### src/rtl/sr_cmd_sequencer.sv
// sr_cmd_sequencer: turns set/reset/toggle commands into exclusive s/r pulses followed by a quiet gap.
// Optional macro SR_TOGGLE_EN enables TOGGLE; without it TOGGLE is accepted as a NOP and flags err.
module sr_cmd_sequencer #(
  parameter int WIDTH        = 4,
  parameter int PULSE_CYCLES = 1,
  parameter int GAP_CYCLES   = 1
) (
  input  logic             clk,
  input  logic             rst_n,
  input  logic             req_valid,
  output logic             req_ready,
  input  logic [1:0]       req_op,
  input  logic [WIDTH-1:0] req_mask,
  output logic [WIDTH-1:0] s,
  output logic [WIDTH-1:0] r,
  output logic [WIDTH-1:0] shadow_q,
  output logic             busy,
  output logic             err
);
  localparam int MX = PULSE_CYCLES > GAP_CYCLES ? PULSE_CYCLES : GAP_CYCLES;
  localparam int CW = MX > 1 ? $clog2(MX) : 1;
  localparam logic [CW-1:0] P_LAST = CW'(PULSE_CYCLES - 1);
  localparam logic [CW-1:0] G_LAST = CW'(GAP_CYCLES > 1 ? GAP_CYCLES - 2 : 0);
  typedef enum logic [1:0] {IDLE, DRIVE, GAP} state_t;
  state_t state, state_n;
  logic [CW-1:0] cnt, cnt_n;
  logic [WIDTH-1:0] s_n, r_n, shadow_n, s_drv, r_drv;
  logic err_n, bad, go;
`ifdef SR_TOGGLE_EN
  assign s_drv = req_op == 2'b01 ? req_mask : req_op == 2'b11 ? req_mask & ~shadow_q : '0;
  assign r_drv = req_op == 2'b10 ? req_mask : req_op == 2'b11 ? req_mask & shadow_q : '0;
  assign bad   = 1'b0;
`else
  assign s_drv = req_op == 2'b01 ? req_mask : '0;
  assign r_drv = req_op == 2'b10 ? req_mask : '0;
  assign bad   = req_op == 2'b11;
`endif
  assign req_ready = state == IDLE;
  assign busy      = !req_ready;
  // NOP, zero mask and disabled TOGGLE all produce no pulse, so they finish in IDLE
  assign go        = req_valid && req_ready && |(s_drv | r_drv);
  always_comb begin
    state_n  = state;
    cnt_n    = cnt;
    s_n      = s;
    r_n      = r;
    shadow_n = shadow_q;
    err_n    = 1'b0;
    if (state == IDLE) begin
      err_n = req_valid && bad;
      if (go) begin
        state_n = DRIVE;
        cnt_n   = '0;
        s_n     = s_drv;
        r_n     = r_drv;
      end
    end else if (state == DRIVE) begin
      cnt_n = cnt + CW'(1);
      if (cnt == P_LAST) begin
        // the final gap cycle is spent in IDLE so back-to-back commands keep the full gap
        state_n  = GAP_CYCLES > 1 ? GAP : IDLE;
        cnt_n    = '0;
        s_n      = '0;
        r_n      = '0;
        shadow_n = (shadow_q & ~r) | s;
      end
    end else begin
      cnt_n = cnt + CW'(1);
      if (cnt == G_LAST) begin
        state_n = IDLE;
        cnt_n   = '0;
      end
    end
  end
  always_ff @(posedge clk or negedge rst_n) begin
    if (!rst_n) begin
      state    <= IDLE;
      cnt      <= '0;
      s        <= '0;
      r        <= '0;
      shadow_q <= '0;
      err      <= 1'b0;
    end else begin
      state    <= state_n;
      cnt      <= cnt_n;
      s        <= s_n;
      r        <= r_n;
      shadow_q <= shadow_n;
      err      <= err_n;
    end
  end
endmodule
### config.mk
export PLATFORM = asap7
export DESIGN_NAME = sr_cmd_sequencer
export DESIGN_NICKNAME = d
export VERILOG_FILES = /design/src/rtl/sr_cmd_sequencer.sv
export SDC_FILE = /design/constraint.sdc
export NUM_CORES = 1
export LEC_CHECK = 0
export BUFFER_PORTS_ARGS = -buffer_cell BUFx2_ASAP7_75t_R
export CORE_MARGIN = 0.75
export CORE_UTILIZATION = 41
export CORNER = TC
export DETAILED_ROUTE_END_ITERATION = 12
export PLACE_DENSITY = 0.68
export SYNTH_ARGS = -nofsm -noshare
export SYNTH_HDL_FRONTEND = slang
export SYNTH_SLANG_ARGS = --single-unit
### constraint.sdc
# times in ps, capacitances in fF
create_clock -name clk -period 363 [get_ports clk]
set_input_delay 36.3 -clock clk [delete_from_list [all_inputs] [get_ports clk]]
set_output_delay 36.3 -clock clk [all_outputs]
set_load 1 [all_outputs]
# --- Word level (Yosys, flattened, before mapping) ---
# Cells that the tools add are included.
totals:
  regBits: 16
  in_bits: 9
  output_inout_bits: 15
  wordCells: 44
classes:
  n_addsub: 1
  eq_ne: 6
  muxes: 15
  bitwise_logic: 6
  reduce_logical: 10
op_table:
  columns: ["operator", "n"]
  rows:
  - ["$mux 4", 8]
  - ["$or 4x4->4", 2]
  - ["$mux 2", 3]
  - ["$reduce_and 3->1", 2]
  - ["$and 4x4->4", 1]
  - ["$eq 2x1->1 const B", 2]
  - ["$eq 2x2->1 const B", 2]
  - ["$mux 1", 4]
  - ["$not 4->4", 1]
  - ["$reduce_or 4->1", 1]
  - ["$logic_and 1x1->1", 3]
  - ["$logic_not 2->1", 1]
  - ["$ne 2x1->1 const B", 1]
  - ["$ne 2x2->1 const B", 1]
  - ["$not 1->1", 2]
  - ["$reduce_and 2->1", 1]
  - ["$reduce_bool 2->1", 1]
  - ["$add 1x1->1 const B", 1]
  - ["$logic_not 1->1", 1]

# --- Longest topological paths before layout ---
# Gate-level depths: netlist (run 1).
depth:
  word_depth: 7
  depth_mapped: 3
  ltp_nobuf: 3

# --- Least setup slack after synthesis (run 1) ---
# OpenSTA, ideal clock, no wires.
synth_timing:
  path_type: "reg-to-reg"
  from: "reg state[0]"
  to: "reg r[0]"
  setup_time_ps: 21.8
  arrival_time_ps: 157.4
  t_required_ps: 341.2
  path_slack_ps: 183.8
  stages_incl_launch_ff: 4
  path_buffers: 1
  period_less_slack_ps: 179.2
  path_cell_list: "DFFASRHQNx1 BUFx2 AND5x1 AO32x1"
synth_between:
  elab_chain_len: 5
  word_cells_on_any_way: 9
  cone_classes: "eq/ne: 3; mux: 1; reduce/logical: 5"
synth_rtl:
  columns: ["item", "line", "source"]
  rows:
  - ["start, declared", "25", "state_t state, state_n;"]
  - ["start signal, assigned", "84", "state <= state_n;"]
  - ["$logic_not 2->1", "38, 49", null]
  - ["$logic_and 1x1->1 (2 in a row)", "41", "assign go = req_valid && req_ready && |(s_drv | r_drv);"]
  - ["$ne 2x1->1 (no line)", null, null]
  - ["$reduce_and 3->1 (no line)", null, null]
  - ["end signal, assigned", "87", "r <= r_n;"]
  - ["end, declared", "15", "output logic [WIDTH-1:0] r,"]
# Parallel ways exist; a longest one is shown, timed or not.
# A chain may end at the register's enable or synchronous reset.

# --- Worst setup path after layout (run 1) ---
layout_timing:
  from: "reg state[0]"
  to: "out busy"
layout_between:
  elab_chain_len: 2
layout_rtl:
  columns: ["item", "line", "source"]
  rows:
  - ["$logic_not 2->1", "38", "assign req_ready = state == IDLE;"]
  - ["$logic_not 1->1", "39", "assign busy = !req_ready;"]
  - ["end, declared", "17", "output logic busy,"]
# No other way between the ends.

==> results_dict.tcl, run 1 <==
set metrics [dict create \
    core_um2 19.8 \
    grt_max_degree 19 \
    diodes 0 \
    netlist_area_um2 8.75 \
    clkLatencyLatePin_ps 41 \
    num_rows 16 \
    path_max_fanout 18 \
    totalWireLength_um 167 \
    wl_m3_um 79 \
    fillCellCount 120 \
    die_h_um 6.12 \
    slew_violations 0 \
    relSlewSlack_pct 63.5 \
    max_clock_freq_ghz 3.84 \
    final_nets 105 \
    initial_core_util_pct 44.1 \
    power_density_mw_per_mm2 10200 \
    clockBufferDepth 2 \
    hold_viol_final 0 \
    wl_m2_um 55 \
    drt_iter0_drc 21 \
    cts_tree "built" \
    area_delta_synth_final_pct 40.0 \
    post-dp-hpwl_um 126 \
    leakage_nw 7.16 \
    worst_ep_required_time_ps 327 \
    hold_class "in2async" \
    h-tree-depth 1 \
    rsz0062_at_grt "no" \
    cts.sinks 14 \
    layout.cells.most_common "BUFx2" \
    critPathCaptureType "output pin" \
    postRouteAntennaNets 0 \
    cts_resized 0 \
    overflow 0 \
    syn_avg_cell_area_um2 0.156 \
    startpoint_type "register" \
    die_w_um 6.12 \
    reg2reg_from "state[0]" \
    seq_area_frac_synth_pct 60.7 \
    clk_pin_slew_ps 24 \
    finalSetupTns_ps 0 \
    power_mw 0.125 \
    dieArea_um2 37.4 \
    drv_cap 0 \
    layout-drive-gt1-share_pct 34.7 \
    critPathLaunch "state[0]" \
    io_pins 24 \
    ys_types 12 \
    holdWs_ps 9.44 \
    grt_pass1_wl_um 275 \
    tightest_slew_ps 117 \
    yosys_warnings 1 \
    cts-buffers-inserted 3 \
    numPortBuffers 23 \
    yosys_register_bits 14 \
    period_needed_ps 260 \
    m4_length_um 22 \
    synthCells 56 \
    peakVddDrop_v 0.00333 \
    cts_setup_buffers 0 \
    criticalPathCategory "reg2out" \
    fin_skew_ps 1.79 \
    final_cell_mix "27 x BUFx2, 16 x INVx1, 14 x DFFASRHQNx1, 14 x TIEHIx1, 8 x AO32x1" \
    vias 667 \
    drc 0 \
    grt_pass1_vias 638 \
    vias_per_cell 5.25 \
    routabilityCongestion 0.485 \
    routedWlPerCell_um 1.31 \
    drtPass1Iterations 2 \
    status "finished, final reports clean" \
    holdBufCountCts 1 \
    root_buffer "BUFx2" \
    crit_arrival_ps 224 \
    grt_util_all_layers_pct 6.17 \
    setup_viol 0 \
    min_period_over_period_pct 71.7 \
]
-- cell usage after synthesis --
| master | instances | area (um^2) |
|---|---|---|
| BUFx2 | 2 | 0.146 |
| OR4x1 | 1 | 0.102 |
| TIEHIx1 | 1 | 0.0437 |
| OA21x2 | 4 | 0.408 |
| AND4x1 | 2 | 0.204 |
| NAND3x1 | 1 | 0.160 |
| XOR2x2 | 1 | 0.160 |
| AO32x1 | 8 | 0.933 |
| AND5x1 | 2 | 0.233 |
| DFFASRHQNx1 | 14 | 5.31 |
| AO21x1 | 4 | 0.350 |
| INVx1 | 16 | 0.700 |
-- power breakdown --
group	internal [mW]	switching [mW]
clock	0.0177	0.0145
sequential	0.0473	0.00410
combinational	0.0236	0.0181
-- layer usage --
layer  track usage [%]  vias up  part of all wire, %
M1                   -      257                    -
M2                13.1      340                   33
M6                   0        0                    0
M3                11.5       55                   47
M4                2.51       15                   13
M7                   0        -                    0
M5                3.59        0                  5.4
-- critical path, cell delays in order (launching register included) --
cell and delay [ps]:
DFFASRHQNx1 108, INVx1 44, BUFx2 29
-- layout make-up --
class	instances	area (um^2)	share of cell area, %
Inverter	16	0.700	5.71
Clock buffer	4	0.394	3.21
Tie cell	14	0.612	5.00
Sequential cell	14	5.31	43.3
Timing Repair Buffer	24	1.75	14.3
Tap cell	32	0.933	7.62
Multi-Input combinational cell	23	2.55	20.8
-- flip-flops by register name, indices dropped and copies added (netlist names) --
name      count
r             4
s             4
shadow_q      4
err           1
state         1
-- through the flow --
stage | setup WS, ps | area, um^2 | std cells | util (%)
4_1_cts | 103 | 12.2 | 127 | 61.8
3_5_place_dp | 144 | 11.8 | 122 | 59.4
3_3_place_gp | 145 | 11.8 | 122 | 59.4
5_1_grt | 93.4 | 12.2 | 127 | 61.8
6_report | 103 | 12.2 | 127 | 61.8
2_1_floorplan | 184 | 9.32 | 69 | -
-- final timing paths --
check | endpoint | slack (ps) | depth (start not counted)
max | busy | 103 | 2
max reg2reg | r[0] | 140 | 2
max in group asynchronous | r[2] | 334 | 2
min | err | 9 | 2
min in group clk | s[1] | 12 | 2
min reg2reg | shadow_q[2] | 69 | 2
-- kinds of logic (layout without fill, tap and decap cells) --
kind of cell	count (synthesis)	after routing	share of synthesized area [%]
compound gates	16	16	19.3
other cells	1	14	0.500
flops	14	14	60.7
xor+xnor	1	1	1.83
buf+inv	18	44	9.67
simple gates	6	6	8.00
Power figures use the tool's default switching activity.
==> inputs of run 2 (changes only) <==
- clock period: 363 -> 270 ps (I/O delays scaled with it)
==> run 2 against run 1 <==
The run now ends with negative hold slack unresolved. Cell count unchanged. Sequential power up 34%. Utilization down 0.44 points. Clock power down 6%. First-iteration DRC count down 71%. Sequential share of layout area up 0.31 points. Register-to-register slack worse by 69 ps. Critical path depth unchanged. Worst hold slack worse by 10 ps. Global-route usage up 0.10 points. Routed wire length down 1.8%. Highest routed layer unchanged.
==> results_dict.tcl, run 2 (synthesis results as in run 1) <==
set metrics [dict create \
    initial_core_util_pct 44.1 \
    fillCellCount 119 \
    clkLatencyLatePin_ps 42 \
    core_um2 19.8 \
    leakage_nw 7.07 \
    multi_input_area_um2 2.55 \
    drc 0 \
    critPathTopFamily "flip-flops" \
    wl_m2_um 59 \
    drv_cap 0 \
    pre_cts_ws_ps 72.0 \
    period_needed_ps 226 \
    holdWs_ps -0.705 \
    wl_m3_um 73 \
    cts-buffers-inserted 3 \
    power_density_mw_per_mm2 12800 \
    rsz0062_at_grt "no" \
    max_clock_freq_ghz 4.42 \
    worst_ep_required_time_ps 243 \
    crit_arrival_ps 199 \
    root_buffer "BUFx2" \
    peakVddDrop_v 0.00522 \
    die_h_um 6.12 \
    die_w_um 6.12 \
    area_delta_synth_final_pct 39.0 \
    min_period_over_period_pct 83.7 \
    grt_pass1_wl_um 278 \
    r2r_setup_slack_ps 71 \
    routedWlPerCell_um 1.29 \
    hold_class "in2async" \
    clockBufferDepth 2 \
    grt_util_all_layers_pct 6.28 \
    drtPass1Iterations 3 \
    cts_tree "built" \
    grt_max_degree 15 \
    critPathCaptureType "output pin" \
    routabilityCongestion 0.478 \
    largestRegisters "r x4, s x4, shadow_q x4" \
    violations "negative hold slack" \
    r2r_cells 2 \
    overflow 0 \
    post-dp-hpwl_um 130 \
    final_nets 106 \
    cts.sinks 14 \
    reg2reg_from "state[0]" \
    cts_resized 0 \
    critical_path.cell_chain "INVx1, BUFx2" \
    hold_viol_final 4 \
    grt_pass1_vias 681 \
    clk_pin_slew_ps 25 \
    layout-drive-gt1-share_pct 34.7 \
    layout.cells.non_filler 127 \
    numPortBuffers 23 \
    vias_per_cell 5.35 \
    relSlewSlack_pct 76.0 \
    r2r-end "r[2]" \
    cts_setup_buffers 0 \
    worst_slack_ps 43.9 \
    place_area_um2 11.9 \
    io_pins 24 \
    critPathSlowestCell "DFFASRHQNx1" \
    num_rows 16 \
    tightest_slew_ps 76.7 \
    setup_viol 0 \
    startpoint_type "register" \
    critPathBufInv 2 \
    finalSetupTns_ps 0 \
    totalWireLength_um 164 \
    diodes 0 \
    vias 679 \
    h-tree-depth 1 \
    status "finished with violations" \
    m4_length_um 18 \
    postRouteAntennaNets 0 \
    regArea_um2 5.31 \
    utilization_pct 61.3 \
    layout.cells.most_common "BUFx2" \
    final_area_um2 12.2 \
    criticalPathCategory "reg2out" \
    max_stage_delay_ps 92 \
    dieArea_um2 37.4 \
    path_max_fanout 10 \
    placed_cells 123 \
    final_cell_mix "27 x BUFx2, 16 x INVx1, 14 x DFFASRHQNx1, 14 x TIEHIx1, 8 x AO32x1" \
    power_mw 0.156 \
    slew_violations 0 \
    fin_skew_ps 2.93 \
    drt_iter0_drc 6 \
]
## run 2: cell count changes in the layout (fill, tap and decap cells not counted)
cell   previous run  this run
BUFx3             0         1
BUFx8             1         0
## run 2: worst max path at each step
stage	start	end	slack (ps)	depth (start not counted)
floorplan	state[0]	r[0]	91	3
global placement	state[0]	r[2]	76	2
detailed placement	state[0]	r[0]	72	2
CTS	state[0]	busy	42	2
global route	state[0]	busy	35	2
finish	state[0]	busy	44	2
## run 2: area by class of cell
class / instances / share of cell area [%]
repair buffers: 25 / 15.1
well taps: 32 / 7.67
tie cells: 14 / 5.04
flip-flops and latches: 14 / 43.6
inverters: 16 / 5.76
clock buffers: 3 / 1.80
multi-input cells: 23 / 21.0
## run 2: metal layers
layer	GRT usage (%)	part of all wire, %
M7	0	0
M6	0	0
M5	4.58	7.9
M4	3.10	11
M3	11.1	45
M2	12.7	36
## run 2: where the power goes
part           leakage (nW)  internal, mW  switching (mW)
Sequential             2.21        0.0636         0.00503
Clock                 0.205        0.0115          0.0186
Combinational          4.66        0.0322          0.0252
## run 2: timing repair
action | 4_1_cts | 5_1_grt
hold endpoints to repair | 14 | 0
hold buffers | 1 | 0
endpoints found under the setup margin | 0 | 0
